**config.mk**
```make
export PLATFORM = ihp-sg13g2
export DESIGN_NAME = lfsr_crypt_engine
export DESIGN_NICKNAME = d
export VERILOG_FILES = /design/src/rtl/crypt_pkg.sv /design/src/rtl/crypt_lfsr.sv /design/src/rtl/lfsr_crypt_engine.sv
export SDC_FILE = /design/constraint.sdc
export NUM_CORES = 1
export LEC_CHECK = 0
export BUFFER_PORTS_ARGS = -buffer_cell sg13g2_buf_2
export CORE_MARGIN = 20
export CORE_UTILIZATION = 30
export CTS_BUF_LIST = sg13g2_buf_4
export DETAILED_ROUTE_END_ITERATION = 6
export GPL_TIMING_DRIVEN = 0
export HOLD_SLACK_MARGIN = 0.15
export PLACE_DENSITY = 0.42
export SLEW_MARGIN = 30
export SYNTH_ARGS = -nofsm -noshare
export SYNTH_HDL_FRONTEND = slang
export SYNTH_HIERARCHICAL = 1
export SYNTH_SLANG_ARGS = --single-unit
```
**constraint.sdc**
```tcl
create_clock -name clk -period 2.4 [get_ports clk]
set_clock_uncertainty 0.2 [all_clocks]
set_input_delay 0.48 -clock clk [delete_from_list [all_inputs] [get_ports clk]]
set_output_delay 0.48 -clock clk [all_outputs]
set_load 0.01 [all_outputs]
```
**src/rtl/crypt_pkg.sv**
```systemverilog
// rtl/crypt_pkg.sv - shared constants and types for the LFSR crypt engine
package crypt_pkg;

    localparam logic [7:0] SPACE = 8'h20;

    localparam logic [7:0] TAPS [8] = '{8'he1, 8'hd4, 8'hc6, 8'hb8, 8'hb4, 8'hb2, 8'hfa, 8'hf3};

    typedef enum logic {
        ENC = 1'b0,
        DEC = 1'b1
    } crypt_mode_e;

    typedef enum logic [3:0] {
        IDLE,
        LD_PARAM,
        ENC_RD,
        ENC_WR,
        DEC_RD0,
        SEARCH,
        DEC_SKIP,
        DEC_WR,
        DONE
    } crypt_state_e;

endpackage

```
**src/rtl/crypt_lfsr.sv**
```systemverilog
// rtl/crypt_lfsr.sv - loadable Fibonacci-style LFSR, shift left with parity feedback
module crypt_lfsr #(
    parameter int W = 8
) (
    input  logic         clk,
    input  logic         reset,
    input  logic         load_i,
    input  logic [W-1:0] init_i,
    input  logic         step_i,
    input  logic [W-1:0] ptrn_i,
    output logic [W-1:0] state_o
);

    logic [W-1:0] s_q;

    // load wins over step so a new candidate can be started in one cycle
    always_ff @(posedge clk) begin
        if (reset) begin
            s_q <= '0;
        end else if (load_i) begin
            s_q <= init_i;
        end else if (step_i) begin
            s_q <= {s_q[W-2:0], ^(s_q & ptrn_i)};
        end
    end

    assign state_o = s_q;

endmodule

```
**src/rtl/lfsr_crypt_engine.sv**
```systemverilog
// rtl/lfsr_crypt_engine.sv - LFSR stream-cipher encrypt/decrypt engine on data_mem (optional CRYPT_DBG_EN)
module lfsr_crypt_engine
    import crypt_pkg::*;
#(
    parameter int DATA_W     = 8,
    parameter int ADDR_W     = 8,
    parameter int MSG_LEN    = 41,
    parameter int FRAME_LEN  = 64,
    parameter int SRC_BASE   = 0,
    parameter int PARAM_BASE = 41,
    parameter int DST_BASE   = 64,
    parameter int SEARCH_LEN = 8
) (
    input  logic              clk,
    input  logic              reset,
    input  logic              start,
    input  logic              mode,
    output logic              busy,
    output logic              done,
    output logic              err,
    output logic [ADDR_W-1:0] mem_addr,
    output logic              mem_wr,
    output logic [DATA_W-1:0] mem_wdata,
    input  logic [DATA_W-1:0] mem_rdata
`ifdef CRYPT_DBG_EN
    ,
    output logic [DATA_W-1:0] dbg_tap,
    output logic [DATA_W-1:0] dbg_init
`endif
);

    localparam logic [ADDR_W-1:0] SRC_A      = ADDR_W'(SRC_BASE);
    localparam logic [ADDR_W-1:0] PARAM_A    = ADDR_W'(PARAM_BASE);
    localparam logic [ADDR_W-1:0] DST_A      = ADDR_W'(DST_BASE);
    localparam logic [DATA_W-1:0] LAST_BYTE  = DATA_W'(FRAME_LEN - 1);
    localparam logic [DATA_W-1:0] FRAME_END  = DATA_W'(FRAME_LEN);
    localparam logic [DATA_W-1:0] SRCH_END   = DATA_W'(SEARCH_LEN);
    localparam logic [DATA_W-1:0] SKIP_START = DATA_W'(SEARCH_LEN + 1);
    localparam logic [DATA_W-1:0] MSG_LAST   = DATA_W'(MSG_LEN - 1);
    localparam logic [DATA_W:0]   MSG_LEN_W  = (DATA_W+1)'(MSG_LEN);

    crypt_state_e state_q, state_d;
    logic [1:0]        ph_q, ph_d;
    logic [DATA_W-1:0] cnt_q, cnt_d;
    logic [DATA_W-1:0] idx_q, idx_d;
    logic [2:0]        k_q, k_d;
    logic [DATA_W-1:0] pre_q, pre_d;
    logic [DATA_W-1:0] ptrn_q, ptrn_d;
    logic [DATA_W-1:0] init_q, init_d;
    logic [DATA_W-1:0] byte_q, byte_d;
    logic              err_q, err_d;

    logic              lfsr_load, lfsr_step;
    logic [DATA_W-1:0] lfsr_init, lfsr_s;
    logic [DATA_W-1:0] dec_byte;
    logic [DATA_W:0]   pre_end;
    logic              is_pad;
    logic [ADDR_W-1:0] src_addr;
    logic [2:0]        k_next;

    crypt_lfsr #(.W(DATA_W)) u_lfsr (
        .clk    (clk),
        .reset  (reset),
        .load_i (lfsr_load),
        .init_i (lfsr_init),
        .step_i (lfsr_step),
        .ptrn_i (ptrn_q),
        .state_o(lfsr_s)
    );

    assign dec_byte = mem_rdata ^ lfsr_s;
    assign pre_end  = {1'b0, pre_q} + MSG_LEN_W;
    assign is_pad   = ({1'b0, cnt_q} < {1'b0, pre_q}) || ({1'b0, cnt_q} >= pre_end);
    assign src_addr = SRC_A + ADDR_W'(cnt_q - pre_q);
    assign k_next   = k_q + 3'd1;

    // next-state, datapath and memory port decode; reads use ph 0 = addr, ph 1 = data
    always_comb begin
        state_d   = state_q;
        ph_d      = ph_q;
        cnt_d     = cnt_q;
        idx_d     = idx_q;
        k_d       = k_q;
        pre_d     = pre_q;
        ptrn_d    = ptrn_q;
        init_d    = init_q;
        byte_d    = byte_q;
        err_d     = err_q;
        lfsr_load = 1'b0;
        lfsr_step = 1'b0;
        lfsr_init = init_q;
        mem_addr  = '0;
        mem_wr    = 1'b0;
        mem_wdata = '0;
        case (state_q)
            IDLE, DONE: begin
                if (start) begin
                    err_d = 1'b0;
                    ph_d  = 2'd0;
                    cnt_d = '0;
                    idx_d = '0;
                    k_d   = '0;
                    state_d = (crypt_mode_e'(mode) == DEC) ? DEC_RD0 : LD_PARAM;
                end
            end
            LD_PARAM: begin
                mem_addr = PARAM_A + ADDR_W'(idx_q);
                if (ph_q == 2'd0) begin
                    ph_d = 2'd1;
                end else begin
                    ph_d  = 2'd0;
                    idx_d = idx_q + 1'b1;
                    case (idx_q[1:0])
                        2'd0:    pre_d  = mem_rdata;
                        2'd1:    ptrn_d = mem_rdata;
                        default: begin
                            init_d    = mem_rdata;
                            lfsr_load = 1'b1;
                            lfsr_init = mem_rdata;
                            state_d   = ENC_RD;
                        end
                    endcase
                end
            end
            ENC_RD: begin
                if (!is_pad) mem_addr = src_addr;
                if (ph_q == 2'd0) begin
                    if (is_pad) begin
                        byte_d  = SPACE;
                        state_d = ENC_WR;
                    end else begin
                        ph_d = 2'd1;
                    end
                end else begin
                    byte_d  = mem_rdata;
                    ph_d    = 2'd0;
                    state_d = ENC_WR;
                end
            end
            ENC_WR: begin
                mem_wr    = 1'b1;
                mem_addr  = DST_A + ADDR_W'(cnt_q);
                mem_wdata = byte_q ^ lfsr_s;
                lfsr_step = 1'b1;
                if (cnt_q == LAST_BYTE) begin
                    state_d = DONE;
                end else begin
                    cnt_d   = cnt_q + 1'b1;
                    state_d = ENC_RD;
                end
            end
            DEC_RD0: begin
                mem_addr = DST_A;
                if (ph_q == 2'd0) begin
                    ph_d = 2'd1;
                end else begin
                    ph_d      = 2'd0;
                    init_d    = mem_rdata ^ SPACE;
                    lfsr_load = 1'b1;
                    lfsr_init = mem_rdata ^ SPACE;
                    k_d       = '0;
                    ptrn_d    = TAPS[0];
                    idx_d     = DATA_W'(1);
                    state_d   = SEARCH;
                end
            end
            SEARCH: begin
                mem_addr = DST_A + ADDR_W'(idx_q);
                if (ph_q == 2'd0) begin
                    lfsr_step = 1'b1;
                    ph_d      = 2'd1;
                end else begin
                    ph_d = 2'd0;
                    if (dec_byte == SPACE) begin
                        if (idx_q == SRCH_END) begin
                            cnt_d   = SKIP_START;
                            state_d = DEC_SKIP;
                        end else begin
                            idx_d = idx_q + 1'b1;
                        end
                    end else if (k_q == 3'd7) begin
                        err_d   = 1'b1;
                        state_d = DONE;
                    end else begin
                        k_d       = k_next;
                        ptrn_d    = TAPS[k_next];
                        lfsr_load = 1'b1;
                        lfsr_init = init_q;
                        idx_d     = DATA_W'(1);
                    end
                end
            end
            DEC_SKIP: begin
                if (ph_q == 2'd0) begin
                    if (cnt_q == FRAME_END) begin
                        byte_d  = SPACE;
                        idx_d   = '0;
                        state_d = DEC_WR;
                    end else begin
                        mem_addr  = DST_A + ADDR_W'(cnt_q);
                        lfsr_step = 1'b1;
                        ph_d      = 2'd1;
                    end
                end else begin
                    mem_addr = DST_A + ADDR_W'(cnt_q);
                    ph_d     = 2'd0;
                    if (dec_byte == SPACE) begin
                        cnt_d = cnt_q + 1'b1;
                    end else begin
                        byte_d  = dec_byte;
                        idx_d   = '0;
                        state_d = DEC_WR;
                    end
                end
            end
            DEC_WR: begin
                case (ph_q)
                    2'd0: begin
                        mem_wr    = 1'b1;
                        mem_addr  = SRC_A + ADDR_W'(idx_q);
                        mem_wdata = byte_q;
                        if (idx_q == MSG_LAST) begin
                            state_d = DONE;
                        end else begin
                            idx_d = idx_q + 1'b1;
                            if (cnt_q < LAST_BYTE) begin
                                cnt_d = cnt_q + 1'b1;
                                ph_d  = 2'd1;
                            end else begin
                                byte_d = SPACE;
                            end
                        end
                    end
                    2'd1: begin
                        mem_addr  = DST_A + ADDR_W'(cnt_q);
                        lfsr_step = 1'b1;
                        ph_d      = 2'd2;
                    end
                    default: begin
                        mem_addr = DST_A + ADDR_W'(cnt_q);
                        byte_d   = dec_byte;
                        ph_d     = 2'd0;
                    end
                endcase
            end
            default: state_d = IDLE;
        endcase
    end

    // state and datapath registers
    always_ff @(posedge clk) begin
        if (reset) begin
            state_q <= IDLE;
            ph_q    <= '0;
            cnt_q   <= '0;
            idx_q   <= '0;
            k_q     <= '0;
            pre_q   <= '0;
            ptrn_q  <= '0;
            init_q  <= '0;
            byte_q  <= '0;
            err_q   <= 1'b0;
        end else begin
            state_q <= state_d;
            ph_q    <= ph_d;
            cnt_q   <= cnt_d;
            idx_q   <= idx_d;
            k_q     <= k_d;
            pre_q   <= pre_d;
            ptrn_q  <= ptrn_d;
            init_q  <= init_d;
            byte_q  <= byte_d;
            err_q   <= err_d;
        end
    end

    assign busy = (state_q != IDLE) && (state_q != DONE);
    assign done = (state_q == DONE);
    assign err  = err_q;

`ifdef CRYPT_DBG_EN
    logic [DATA_W-1:0] dbg_tap_q, dbg_init_q;
    logic              dbg_cap;

    assign dbg_cap = ((state_d == ENC_RD) && (state_q != ENC_RD)) ||
                     ((state_d == DEC_SKIP) && (state_q != DEC_SKIP));

    // snapshot the pattern/init actually used once the keystream is settled
    always_ff @(posedge clk) begin
        if (reset) begin
            dbg_tap_q  <= '0;
            dbg_init_q <= '0;
        end else if (dbg_cap) begin
            dbg_tap_q  <= ptrn_d;
            dbg_init_q <= init_d;
        end
    end

    assign dbg_tap  = dbg_tap_q;
    assign dbg_init = dbg_init_q;
`endif

endmodule

```
**ihp-sg13g2_excerpts/config.mk**
```make
# From ihp-sg13g2/config.mk (excerpt)
# A value set with ?= is a default, which the design's own settings replace.
export DONT_USE_CELLS += \
sg13g2_lgcp_1 \
sg13g2_sighold \
sg13g2_slgcp_1 \
sg13g2_dfrbp_2
export MIN_ROUTING_LAYER    ?= Metal2
export MAX_ROUTING_LAYER    ?= Metal5
```
**ihp-sg13g2_excerpts/tech.lef**
```lef
# From ihp-sg13g2/lef/sg13g2_tech.lef (excerpt)
LAYER Metal2
  TYPE ROUTING ;
  DIRECTION VERTICAL ;
  PITCH 0.48 ;
  WIDTH 0.20 ;
END Metal2
LAYER Metal3
  TYPE ROUTING ;
  DIRECTION HORIZONTAL ;
  PITCH 0.42 ;
  WIDTH 0.20 ;
END Metal3
LAYER Metal4
  TYPE ROUTING ;
  DIRECTION VERTICAL ;
  PITCH 0.48 ;
  WIDTH 0.20 ;
END Metal4
LAYER Metal5
  TYPE ROUTING ;
  DIRECTION HORIZONTAL ;
  PITCH 0.42 ;
  WIDTH 0.20 ;
END Metal5
# From ihp-sg13g2/lef/sg13g2_stdcell.lef (excerpt)
SITE CoreSite
  CLASS CORE ;
  SIZE 0.48 BY 3.78 ;
END CoreSite
```
**ihp-sg13g2_excerpts/setRC.tcl**
```tcl
# From ihp-sg13g2/setRC.tcl (excerpt)
# Resistance in kohm and capacitance in pF, per um of wire. Final timing uses extracted values instead.
set_layer_rc -layer Metal2 -resistance 2.53519E-03 -capacitance 1.69121E-04
set_layer_rc -layer Metal3 -resistance 1.54329E-03 -capacitance 1.82832E-04
set_layer_rc -layer Metal4 -resistance 6.31424E-04 -capacitance 1.66454E-04
set_layer_rc -layer Metal5 -resistance 6.84051E-04 -capacitance 8.57431E-05
set_wire_rc -signal -resistance 2.07259E-03 -capacitance 1.73072E-04
set_wire_rc -clock -resistance 2.48603E-03 -capacitance 1.44812E-04
```
**ihp-sg13g2_excerpts/cells.lib**
```liberty
/* Parts of the Liberty data used for synthesis and timing (excerpt, values as in the source). It
   holds, for a selection of cell families, the type with the most instances after synthesis of the
   first run. Some cells of the worst setup path after synthesis of the first run are included.
   Delay tables are given for some arcs of that path. Of an arc's conditions, only those that set
   its delay on the path are kept. Everything else is left out. */
/* ihp-sg13g2/lib/sg13g2_stdcell_typ_1p20V_25C.lib */
library (sg13g2_stdcell_typ_1p20V_25C) {
  delay_model : table_lookup;
  capacitive_load_unit (1,pf);
  leakage_power_unit : "1pW";
  time_unit : "1ns";
  voltage_unit : "1V";
  nom_temperature : 25;
  nom_voltage : 1.2;
  operating_conditions (sg13g2_stdcell_typ_1p20V_25C) {
    process : 1;
    temperature : 25;
    voltage : 1.2;
  }
  lu_table_template (TIMING_DELAY_7x7ds1) {
    variable_1 : input_net_transition;
    variable_2 : total_output_net_capacitance;
  }
  cell (sg13g2_a21oi_1) {
    area : 9.072;
    cell_leakage_power : 114.477;
    pin (Y) {
      direction : "output";
      function : "!((A1*A2)+B1)";
      timing () {
        related_pin : "B1";
        timing_sense : negative_unate;
        timing_type : combinational;
        when : "(A1 * !A2)";
        cell_fall (TIMING_DELAY_7x7ds1) {
          index_1 ("0.0186, 0.0966, 0.174, 0.3294, 0.6408, 1.263, 2.5074");
          index_2 ("0.001, 0.0234, 0.039, 0.0648, 0.108, 0.18, 0.3");
          values ( \
            "0.0222611, 0.0743531, 0.10908, 0.166455, 0.262454, 0.422416, 0.68893", \
            "0.0440485, 0.120523, 0.158282, 0.216673, 0.31273, 0.47274, 0.739557", \
            "0.0556424, 0.155019, 0.199287, 0.263072, 0.361697, 0.521813, 0.78804", \
            "0.0705636, 0.206756, 0.263456, 0.340963, 0.451861, 0.618426, 0.885465", \
            "0.0902977, 0.282609, 0.35997, 0.462048, 0.600134, 0.793414, 1.07854", \
            "0.11463, 0.387467, 0.498386, 0.638619, 0.826027, 1.07259, 1.41312", \
            "0.142128, 0.521548, 0.682962, 0.887897, 1.14802, 1.48885, 1.93339" \
          );
        }
      }
    }
    pin (A1) {
      direction : "input";
      capacitance : 0.00301392;
    }
    pin (A2) {
      direction : "input";
      capacitance : 0.00304949;
    }
    pin (B1) {
      direction : "input";
      capacitance : 0.00287829;
    }
  }
  cell (sg13g2_dfrbpq_1) {
    area : 48.9888;
    cell_leakage_power : 510.516;
    pin (Q) {
      direction : "output";
      function : "IQ";
    }
    pin (CLK) {
      direction : "input";
      capacitance : 0.00276968;
    }
    pin (D) {
      direction : "input";
      capacitance : 0.00141962;
    }
    pin (RESET_B) {
      direction : "input";
      capacitance : 0.00508666;
    }
    ff (IQ,IQN) {
      clear : "RESET_B'";
      clocked_on : "CLK";
      next_state : "D";
    }
  }
  cell (sg13g2_nand2_1) {
    area : 7.2576;
    cell_leakage_power : 81.2456;
    pin (Y) {
      direction : "output";
      function : "!(A*B)";
    }
    pin (A) {
      direction : "input";
      capacitance : 0.00288593;
    }
    pin (B) {
      direction : "input";
      capacitance : 0.00297812;
    }
  }
  cell (sg13g2_nor2_1) {
    area : 7.2576;
    cell_leakage_power : 82.9235;
    pin (Y) {
      direction : "output";
      function : "!(A+B)";
    }
    pin (A) {
      direction : "input";
      capacitance : 0.00304068;
    }
    pin (B) {
      direction : "input";
      capacitance : 0.00291906;
    }
  }
  cell (sg13g2_nor4_2) {
    area : 21.7728;
    pin (Y) {
      direction : "output";
      function : "!(A+B+C+D)";
      timing () {
        related_pin : "B";
        timing_sense : negative_unate;
        timing_type : combinational;
        cell_rise (TIMING_DELAY_7x7ds1) {
          index_1 ("0.0186, 0.0966, 0.174, 0.3294, 0.6408, 1.263, 2.5074");
          index_2 ("0.001, 0.0468, 0.078, 0.1296, 0.216, 0.36, 0.6");
          values ( \
            "0.106402, 0.381209, 0.565723, 0.870422, 1.38039, 2.23012, 3.64633", \
            "0.131772, 0.407908, 0.592791, 0.898184, 1.40872, 2.25888, 3.6756", \
            "0.148284, 0.429142, 0.614416, 0.91995, 1.43094, 2.28123, 3.69725", \
            "0.171035, 0.469407, 0.655678, 0.961455, 1.47611, 2.32276, 3.73989", \
            "0.198486, 0.541047, 0.735455, 1.04524, 1.55715, 2.40812, 3.82583", \
            "0.229612, 0.652975, 0.869757, 1.19948, 1.724, 2.5772, 3.99471", \
            "0.283305, 0.82364, 1.08197, 1.45514, 2.02385, 2.90841, 4.33699" \
          );
        }
      }
    }
    pin (A) {
      direction : "input";
      capacitance : 0.00575888;
    }
    pin (B) {
      direction : "input";
      capacitance : 0.00571716;
    }
    pin (C) {
      direction : "input";
      capacitance : 0.00567206;
    }
    pin (D) {
      direction : "input";
      capacitance : 0.00553397;
    }
  }
  cell (sg13g2_o21ai_1) {
    area : 9.072;
    cell_leakage_power : 126.64;
    pin (Y) {
      direction : "output";
      function : "!((A1+A2)*B1)";
    }
    pin (A1) {
      direction : "input";
      capacitance : 0.00337155;
    }
    pin (A2) {
      direction : "input";
      capacitance : 0.0033406;
    }
    pin (B1) {
      direction : "input";
      capacitance : 0.00320963;
    }
  }
}
```
# ---- The excerpt's cells in the synthesized netlist of the first run
# cell count area_um2
set synth_cell_usage {}
lappend synth_cell_usage {nand2_1 93 675.0}
lappend synth_cell_usage {o21ai_1 83 753.0}
lappend synth_cell_usage {nor2_1 76 551.6}
lappend synth_cell_usage {dfrbpq_1 66 3233.3}
lappend synth_cell_usage {a21oi_1 65 589.7}
lappend synth_cell_usage {nor4_2 4 87.1}
lappend synth_cell_usage {{other types (30)} 380 4081.9}
lappend synth_cell_usage {{all cells} 767 9971.4}

# ---- Worst setup path after synthesis of the first run, arc by arc
# Ideal clock, no wire load.
dict set report synth_launch {
  kind {input port to flip-flop}
  port_arrival_ns 0.4800
}
# cell arc edges in_slew_ns output_load_pF cell_delay_ns t_out_ns
set synth_path_arcs {}
lappend synth_path_arcs {buf_8 A->X fall->fall 0.0000 0.0231 0.0619 0.5419}
lappend synth_path_arcs {xnor2_1 A->Y fall->fall 0.0236 0.0057 0.0939 0.6359}
lappend synth_path_arcs {nor4_2 B->Y fall->rise 0.0553 0.0147 0.2010 0.8368}
lappend synth_path_arcs {nand2_1 B->Y rise->fall 0.1863 0.0062 0.1044 0.9413}
lappend synth_path_arcs {a21oi_1 A1->Y fall->rise 0.0747 0.0152 0.1522 1.0934}
lappend synth_path_arcs {nor2_1 A->Y rise->fall 0.1566 0.0135 0.1120 1.2054}
lappend synth_path_arcs {nand2_1 B->Y fall->rise 0.0779 0.0031 0.0533 1.2586}
lappend synth_path_arcs {nand2_1 B->Y rise->fall 0.0395 0.0026 0.0484 1.3071}
lappend synth_path_arcs {buf_2 A->X fall->fall 0.0562 0.0230 0.1083 1.4154}
lappend synth_path_arcs {nor3_1 B->Y fall->rise 0.0484 0.0030 0.0983 1.5137}
lappend synth_path_arcs {a21oi_1 B1->Y rise->fall 0.0927 0.0022 0.0472 1.5609}
lappend synth_path_arcs {or2_1 B->X fall->fall 0.0414 0.0031 0.1015 1.6624}
lappend synth_path_arcs {o21ai_1 B1->Y fall->rise 0.0290 0.0014 0.0309 1.6933}
dict set report synth_capture {
  t_arrival_ns 1.6933
  required_ns 2.0730
  path_slack_ns 0.3798
}

==> results of run 1 <==
[cell usage after synthesis, types with 2 or more instances]
library cell,n,share of area
nor4_1,9,0.0098
or4_1,15,0.022
buf_4,6,0.0087
dfrbpq_1,66,0.32
buf_1,32,0.023
xor2_1,18,0.026
buf_2,25,0.023
nand2_1,93,0.068
nand2_2,5,0.0055
tiehi,2,0.0015
and2_1,29,0.026
inv_1,30,0.016
nand3b_1,2,0.0025
nand3_1,20,0.018
a221oi_1,16,0.023
nand2b_1,23,0.021
mux2_1,13,0.024
xnor2_1,14,0.020
nor3_1,20,0.018
nor3_2,4,0.0066
nor2b_1,22,0.020
a21o_1,18,0.023
nor2_1,76,0.055
and4_1,6,0.0087
a21oi_1,65,0.059
nor4_2,4,0.0087
a22oi_1,14,0.015
or3_1,9,0.011
buf_8,4,0.0095
and3_1,4,0.0051
o21ai_1,83,0.076
or2_1,8,0.0073
nand4_1,9,0.0098
[logic make-up after synthesis]
| kind of cell | share of synthesized area |
|---|---|
| AND/OR/NAND/NOR | 0.325 |
| AO/OA/AOI/OAI | 0.198 |
| buffers and inverters | 0.0813 |
| flip-flops | 0.324 |
| XOR/XNOR | 0.0466 |
| multiplexers | 0.0237 |
| other | 0.00146 |
[state kept, by name (all words and copies together), names as in the netlist]
name            cells
ph_q                2
k_q                 3
u_lfsr/state_o      8
err                 1
ptrn_q              8
state_q             4
idx_q               8
init_q              8
pre_q               8
byte_q              8
cnt_q               8
[cell type report]
type	count	area, µm²
Multi-Input combinational cell	601	6020
Sequential cell	66	3250
Timing Repair Buffer	127	1280
Fill cell	2177	20200
Clock buffer	17	247
Clock inverter	14	76.2
Buffer	60	631
Inverter	31	178
Tie cell	66	479
[metrics by stage]
step,std cells,utilization,hold WS [ps],worst slack (ps)
after floorplan,831,-,88.9,380
after global placement,860,0.331,103,-182
after detailed placement,905,0.341,106,-583
after CTS,961,0.366,170,-83.6
after global routing,982,0.376,184,-204
final,982,0.376,173,-57.3
[worst max-delay path, delay by kind of cell, from the launching register on]
family          cells  cell delay, ps
flops               1             200
buf+inv             5             420
compound gates      2             190
simple gates        5             660
[metal layers]
metal | GRT usage | share of wire | routed length [µm]
Metal4 | 0.00413 | 0.041 | 1180
Metal2 | 0.188 | 0.51 | 14500
Metal5 | 0 | 0 | 0
Metal3 | 0.126 | 0.45 | 12700
[layout by cell type, fill, tap and decap left out, types with 9 or more instances in the layout]
master         count
and2_1            28
a22oi_1           14
buf_1             82
inv_1             42
mux2_1            13
nor2_1            70
or3_1              9
nor3_1            17
xor2_1            18
nor2b_1           19
nand4_1            9
a221oi_1          16
buf_8             14
dfrbpq_2           9
xnor2_1           14
dfrbpq_1          57
o21ai_1           83
a21o_1            18
nand2_1           89
buf_2             65
nand3_1           20
a21oi_1           62
or4_1             15
nand2b_1          22
buf_4             33
dlygate4sd3_1     10
tiehi             66
nand2_2            9
[repair_timing]
| item | CTS | global route |
|---|---|---|
| resized for setup | 58 | 43 |
| hold endpoints to repair | 9 | 1 |
| setup endpoints to repair | 18 | 24 |
| hold buffers | 9 | 1 |
| pin swaps | 18 | 23 |
| setup buffers | 21 | 22 |
[power by group through the flow]
| stage | clock, W | combinational (W) | sequential (W) |
|---|---|---|---|
| floorplan | 0 | 0.000865 | 0.00162 |
| global placement | 0 | 0.00121 | 0.00163 |
| detailed placement | 0 | 0.00127 | 0.00163 |
| CTS | 0.000623 | 0.00131 | 0.00162 |
| global route | 0.000676 | 0.00153 | 0.00163 |
| finish | 0.000602 | 0.00141 | 0.00162 |
[final timing paths]
path / from / end / slack, ps
max reg2reg: state_q[1] / u_lfsr/state_o[6] / 120
min reg2reg: init_q[6] / init_q[6] / 170
max: pre_q[4] / mem_addr[5] / -60
min: init_q[6] / init_q[6] / 170
==> out/metrics.cfg, run 1 <==
[pwr]
internal-power_w=0.00245
power.density_mw_per_mm2=299
clkPwrFrac=0.166
p_sw_frac=0.324
p_sw_w=0.00118
seqPwrFrac=0.447
leakage_nw=1300
p_total_w=0.00363
p_comb_frac=0.388
peakVddDrop_uv=5920

[worst_setup_path]
critical_path.cell_chain=buf_8 > buf_8 > and2_2 > nor4_1 > or4_1 > o21ai_1 > o21ai_1 > buf_4 > buf_1 > or4_1 > nand3_1 > buf_2
r2r_cells=19
worstPathRequired_ps=1720
cp-end-kind=output port
crit_type=register to output port
start_kind=register
worstPathArrival_ps=1780
cp_max_fo=8
slowest_stage=or4_1
max_stage_delay_ps=220

[hold_path]
holdPathStages=3
hp-class=register to register

[detailed_routing]
drt-pass1-iter-count=5
drc_errors=0
ant_nets=0
drtIter0Drc=315
finalWirelength_mm=28.5
wl_per_cell_um=29.0
via_per_inst=6.13
vias=6022

[synthesis]
synth.avg_cell_area_um2=13.0
yosysWarnings=4
synth_cells=767
synth_ff_type=dfrbpq_1
synth_area_mm2=0.00997
yosys.cell_types.count=36
ys_ff_latch=66
ys_seq_area_frac=0.324

[final_layout]
drive_gt1_frac=0.166
area_growth_pct=21.9
postLayoutCellArea_mm2=0.0122
insertedDiodeCount=0
nets=982

[global_route]
grt_max_degree=17
grt_use_total=0.0778
grt_pass1_wl_mm=42.6
grt_pass1_vias=6108
antenna_found_initial=0
grt_overflow=0

[placement]
gp_congestion=0.507
placed_area_mm2=0.0110
hpwl_mm=22.2
io_buffers=29

[run]
cap_violations=0

[cts]
numCtsBuffers=17
clk_latency_ps=310
cts_tree=done
cts_root_buf=buf_4
h-tree-depth=4
clk_pin_slew_worst_paths_ps=40
cts.path.max_buffers=2
cts_sinks=66

[sta]
setup_violations=5
tns_ps=-189
min_period_ps=2460
drv_slew=0
rsz0062_at_grt=yes
finalCritPeriodShare=1.02
worst_pin_slew_ps=404
fmax_mhz=407
drv_fanout=1
layout_setup_ws_ps=-57.3
slew-limit-headroom=0.839
hold_viol_final=0

[run_status]
violations=max-fanout violations, negative setup slack
status=complete, but fails checks

[die]
n_tap_cell=0
coreArea_mm2=0.0323
die_x_um=222
num_io_pins=32
dieArea_mm2=0.0494
row_count=47
die_y_um=222
start_util=0.309

(Power assumes the default switching activity.)
==> run 2, diff against run 1 <==
--- a/config.mk
+++ b/config.mk
@@ -9,9 +9,11 @@
 export CORE_MARGIN = 20
 export CORE_UTILIZATION = 30
 export CTS_BUF_LIST = sg13g2_buf_4
+export CTS_CLUSTER_SIZE = 7
 export DETAILED_ROUTE_END_ITERATION = 6
 export GPL_TIMING_DRIVEN = 0
 export HOLD_SLACK_MARGIN = 0.15
+export MAX_ROUTING_LAYER = Metal4
 export PLACE_DENSITY = 0.42
 export SLEW_MARGIN = 30
 export SYNTH_ARGS = -nofsm -noshare
==> out/metrics.cfg, run 2 (synthesis results as in run 1) <==
[worst_setup_path]
critical_path.cell_chain=buf_8 > buf_8 > and2_2 > nor4_1 > or4_1 > o21ai_1 > o21ai_1 > buf_4 > nand2b_2 > o21ai_1 > buf_2  ; was buf_8 > buf_8 > and2_2 > nor4_1 > or4_1 > o21ai_1 > o21ai_1 > buf_4 > buf_1 > or4_1 > nand3_1 > buf_2
worstPathRequired_ps=1720  ; about the same
cp_max_fo=8  ; unchanged
start_kind=register  ; unchanged
max_stage_delay_ps=220  ; about the same
slowest_stage=or4_1  ; unchanged
crit_type=register to output port  ; unchanged
cp-end-kind=output port  ; unchanged
crit_top_cell=o21ai_1
worstPathArrival_ps=1770  ; was 1780 ps

[final_layout]
nets=986  ; was 982
drive_gt1_frac=0.169  ; was 0.166
area_growth_pct=22.7  ; was 21.9%
layoutNonFillerInstCount=986  ; was 982
insertedDiodeCount=0  ; unchanged
final_cell_mix=nand2_1 (89), buf_1 (86), o21ai_1 (83)  ; was nand2_1 (89), o21ai_1 (83), buf_1 (82)
postLayoutCellArea_mm2=0.0122  ; about the same
final_common_cell=nand2_1  ; unchanged

[placement]
gp_congestion=0.629  ; was 0.507
post-place-ws_ps=-583  ; unchanged
placed_area_mm2=0.0110  ; unchanged
hpwl_mm=22.2  ; unchanged
io_buffers=29  ; unchanged
dp.cells=905  ; unchanged

[hold_path]
hp-class=register to register  ; unchanged

[run_status]
status=complete, but fails checks  ; unchanged
violations=max-fanout violations, negative setup slack  ; unchanged

[sta]
finalCritPeriodShare=1.02  ; about the same
worst_pin_slew_ps=397  ; was 404 ps
layout_setup_ws_ps=-51.7  ; was -57.3 ps
rsz0062_at_grt=yes  ; unchanged
fmax_mhz=408  ; was 407 MHz
drv_fanout=1  ; unchanged
min_period_ps=2450  ; was 2460 ps
hold_viol_final=0  ; unchanged
drv_slew=0  ; unchanged
slew-limit-headroom=0.842  ; was 0.839
setup_violations=5  ; unchanged
hold_ws_ps=178  ; was 173 ps

[cts]
cts_sinks=66  ; unchanged
cts_root_buf=buf_4  ; unchanged
h-tree-depth=4  ; unchanged
numCtsBuffers=17  ; unchanged
clk_pin_slew_worst_paths_ps=40  ; about the same
cts.path.max_buffers=2  ; unchanged
clk_latency_ps=310  ; about the same
cts_tree=done  ; unchanged

[die]
n_tap_cell=0  ; unchanged
coreArea_mm2=0.0323  ; unchanged
num_io_pins=32  ; unchanged
row_count=47  ; unchanged
die_x_um=222  ; unchanged
dieArea_mm2=0.0494  ; unchanged
start_util=0.309  ; unchanged
die_y_um=222  ; unchanged

[run]
cap_violations=0  ; unchanged

[detailed_routing]
wl_metal4_mm=1.38  ; was 1.18 mm
drc_errors=0  ; unchanged
via_per_inst=6.20  ; was 6.13
vias=6111  ; was 6022
wl_metal2_mm=14.4  ; was 14.5 mm
finalWirelength_mm=28.5  ; about the same
wl_per_cell_um=28.9  ; was 29.0 µm
drtIter0Drc=309  ; was 315
drt-pass1-iter-count=5  ; unchanged
wl_metal3_mm=12.7  ; about the same
ant_nets=0  ; unchanged

[global_route]
grt_use_total=0.108  ; was 0.0778
grt_pass1_vias=6136  ; was 6108
grt_overflow=0  ; unchanged
grt_max_degree=17  ; unchanged
antenna_found_initial=0  ; unchanged
grt_pass1_wl_mm=42.7  ; was 42.6 mm

[pwr]
power.density_mw_per_mm2=297  ; was 299 mW/mm²
p_total_w=0.00363  ; about the same
peakVddDrop_uv=5910  ; was 5920 µV
leakage_nw=1290  ; was 1300 nW

run 2: through the flow:
| stage | setup TNS, ps | util |
|---|---|---|
| 2_1_floorplan | 0 | - |
| 3_3_place_gp | -1270 | 0.331 |
| 3_5_place_dp | -4360 | 0.341 |
| 4_1_cts | -338 | 0.366 |
| 5_1_grt | -960 | 0.379 |
| 6_report | -159 | 0.379 |
run 2: path summary, 6_finish.rpt:
kind,from,slack [ps],to,depth (start not counted)
setup / recovery,pre_q[4],-50,mem_addr[1],11
hold / removal,init_q[6],180,init_q[6],3
setup reg to reg,cnt_q[3],170,idx_q[5],11
hold reg to reg,init_q[6],180,init_q[6],3
run 2: cell type report:
type | count | area (µm²)
buffer | 60 | 644
clock buffer | 17 | 247
clock inverter | 14 | 76.2
fill | 2180 | 20100
inverter | 31 | 178
multi-input combinational | 601 | 6040
sequential | 66 | 3250
tie | 66 | 479
timing repair buffer | 131 | 1330
run 2: per-layer routing:
metal   share of wire  GRT usage  vias up
Metal1              -          -     3050
Metal2           0.50      0.188     2867
Metal3           0.45      0.126      194
Metal4          0.049    0.00566        0
Metal5              0          -        -
run 2: critical path: cells and delay by family (launching register included):
family	cells	cell delay [ps]
flops	1	200
compound gates	3	350
buf+inv	4	390
simple gates	4	540
run 2: repair_timing:
item	in CTS	in global routing
pin swaps	18	23
endpoints found under the hold margin	9	0
endpoints found under the setup margin	18	24
gates resized for setup	58	47
setup buffers	21	27
hold buffers	9	0
run 2: power breakdown:
part           total (W)  switching (W)  internal, W
Combinational    0.00141       0.000818     0.000592
Clock           0.000597       0.000321     0.000276
Sequential       0.00162      0.0000359      0.00159
Total            0.00363        0.00117      0.00245
==> run 3, diff against run 2 <==
--- a/config.mk
+++ b/config.mk
@@ -6,15 +6,16 @@
 export NUM_CORES = 1
 export LEC_CHECK = 0
 export BUFFER_PORTS_ARGS = -buffer_cell sg13g2_buf_2
+export CAP_MARGIN = 0
 export CORE_MARGIN = 20
-export CORE_UTILIZATION = 30
+export CORE_UTILIZATION = 45
 export CTS_BUF_LIST = sg13g2_buf_4
 export CTS_CLUSTER_SIZE = 7
 export DETAILED_ROUTE_END_ITERATION = 6
 export GPL_TIMING_DRIVEN = 0
 export HOLD_SLACK_MARGIN = 0.15
 export MAX_ROUTING_LAYER = Metal4
-export PLACE_DENSITY = 0.42
+export PLACE_DENSITY = 0.59
 export SLEW_MARGIN = 30
 export SYNTH_ARGS = -nofsm -noshare
 export SYNTH_HDL_FRONTEND = slang
==> out/metrics.cfg, run 3 (synthesis results as in run 1) <==
[sta]
drv_fanout=1  ; unchanged
fmax_mhz=411  ; was 408 MHz
drv_slew=0  ; unchanged
min_period_ps=2430  ; was 2450 ps
setup_violations=4  ; was 5
hold_viol_final=0  ; unchanged
tns_ps=-75.2  ; was -159 ps
finalCritPeriodShare=1.01  ; was 1.02
slew-limit-headroom=0.829  ; was 0.842
layout_setup_ws_ps=-32.4  ; was -51.7 ps
rsz0062_at_grt=yes  ; unchanged
worst_pin_slew_ps=430  ; was 397 ps

[die]
die_x_um=189  ; was 222 µm
row_count=38  ; was 47
coreArea_mm2=0.0213  ; was 0.0323 mm²
start_util=0.468  ; was 0.309
die_y_um=189  ; was 222 µm
n_tap_cell=0  ; unchanged
dieArea_mm2=0.0357  ; was 0.0494 mm²
num_io_pins=32  ; unchanged

[placement]
placed_area_mm2=0.0110  ; unchanged
io_buffers=29  ; unchanged
post-place-ws_ps=-540  ; was -583 ps
dp.cells=905  ; unchanged
hpwl_mm=19.7  ; was 22.2 mm
gp_congestion=0.657  ; was 0.629

[run_status]
status=complete, but fails checks  ; unchanged
violations=max-fanout violations, negative setup slack  ; unchanged

[hold_path]
min_to=idx_q[0]  ; was init_q[6]
holdPathStages=3  ; unchanged
hold_path_startpoint=idx_q[0]  ; was init_q[6]
hp-class=register to register  ; unchanged

[cts]
h-tree-depth=4  ; unchanged
cts_root_buf=buf_4  ; unchanged
clk_pin_slew_worst_paths_ps=40  ; about the same
cts_tree=done  ; unchanged
cts_sinks=66  ; unchanged
clk_latency_ps=300  ; was 310 ps
numCtsBuffers=17  ; unchanged
cts.path.max_buffers=2  ; unchanged

[worst_setup_path]
start_kind=register  ; unchanged
crit_type=register to output port  ; unchanged
worstPathRequired_ps=1720  ; about the same
cp-end-kind=output port  ; unchanged
r2r_cells=19  ; was 11
r2r_start=cnt_q[5]  ; was cnt_q[3]
r2r-end=state_q[2]  ; was idx_q[5]
worstPathArrival_ps=1750  ; was 1770 ps
cp_max_fo=8  ; unchanged
regToRegSetupSlack_ps=120  ; was 170 ps

[global_route]
grt_use_total=0.133  ; was 0.108
grt_pass1_wl_mm=39.7  ; was 42.7 mm
antenna_found_initial=0  ; unchanged
grt_max_degree=17  ; unchanged
grt_overflow=0  ; unchanged
grt_pass1_vias=5954  ; was 6136

[detailed_routing]
drc_errors=0  ; unchanged
drtIter0Drc=402  ; was 309
finalWirelength_mm=25.9  ; was 28.5 mm
wl_per_cell_um=26.5  ; was 28.9 µm
ant_nets=0  ; unchanged
vias=6154  ; was 6111
via_per_inst=6.29  ; was 6.20
drt-pass1-iter-count=4  ; was 5

[final_layout]
layoutNonFillerInstCount=978  ; was 986
postLayoutCellArea_mm2=0.0122  ; about the same
multi_input_area_mm2=0.00603  ; was 0.00604 mm²
insertedDiodeCount=0  ; unchanged
drive_gt1_frac=0.167  ; was 0.169
fillers=1282  ; was 2180
area_growth_pct=22.0  ; was 22.7%
final_cell_mix=nand2_1 (90), o21ai_1 (83), buf_1 (77)  ; was nand2_1 (89), buf_1 (86), o21ai_1 (83)
nets=978  ; was 986
final_common_cell=nand2_1  ; unchanged
regArea_mm2=0.00325  ; about the same

[pwr]
power.density_mw_per_mm2=294  ; was 297 mW/mm²
leakage_nw=616  ; was 1290 nW
peakVddDrop_uv=11300  ; was 5910 µV

[run]
cap_violations=0  ; unchanged

run 3: cell count changes in the layout (fill, tap and decap cells not counted), moves of 2 or more:
cell and delta:
nor2_2 -2, nor2_1 +2, buf_4 +6, buf_1 -9, buf_8 -5
run 3: layout make-up:
type | instances | area share
sequential | 66 | 0.267
inverter | 31 | 0.0146
tie | 66 | 0.0394
clock buffer | 17 | 0.0203
multi-input combinational | 601 | 0.495
buffer | 58 | 0.0515
timing repair buffer | 125 | 0.106
clock inverter | 14 | 0.00626
run 3: power by group:
part / total [W] / internal, W / switching [W]
sequential: 0.00161 / 0.00159 / 0.0000252
clock: 0.000581 / 0.000275 / 0.000305
combinational: 0.00138 / 0.000577 / 0.000803
run 3: critical path, stage by stage, from the launching register on:
cell	delay (ps)
dfrbpq_1	190
buf_8	90
nand4_1	150
buf_4	130
a21oi_1	70
a22oi_1	100
buf_1	90
o21ai_1	40
o21ai_1	90
buf_4	110
nand2b_2	130
o21ai_1	140
buf_2	120
run 3: worst max-delay path by stage:
| stage | from | end | cells after the start |
|---|---|---|---|
| 2_1_floorplan | mem_rdata[5] | u_lfsr/state_o[0] | 13 |
| 3_3_place_gp | state_q[1] | u_lfsr/state_o[2] | 13 |
| 3_5_place_dp | state_q[1] | u_lfsr/state_o[1] | 17 |
| 4_1_cts | pre_q[0] | mem_addr[1] | 10 |
| 5_1_grt | cnt_q[7] | mem_addr[3] | 11 |
| 6_report | pre_q[1] | mem_addr[1] | 12 |
run 3: metrics by stage:
stage | utilization | hold WS [ps] | power (W)
5_1_grt | 0.571 | 158 | 0.00375
4_1_cts | 0.559 | 174 | 0.00349
3_5_place_dp | 0.518 | 105 | 0.00286
3_3_place_gp | 0.502 | 99.7 | 0.00278
6_report | 0.571 | 174 | 0.00357
2_1_floorplan | - | 88.9 | 0.00249
run 3: metal layers:
layer   routed length (µm)  global-route usage  vias to the layer above  part of all wire
Metal1                   -                   -                     3033                 -
Metal5                   0                   -                        -                 0
Metal2               13000               0.243                     2822              0.50
Metal4                1930             0.00510                        0             0.074
Metal3               11000               0.147                      299              0.43
run 3: repair_timing:
action	4_1_cts	5_1_grt
endpoints found under the hold margin	9	0
hold buffers	9	0
setup endpoints to repair	16	35
pin swaps	19	28
gates resized for setup	55	45
setup buffers	27	18
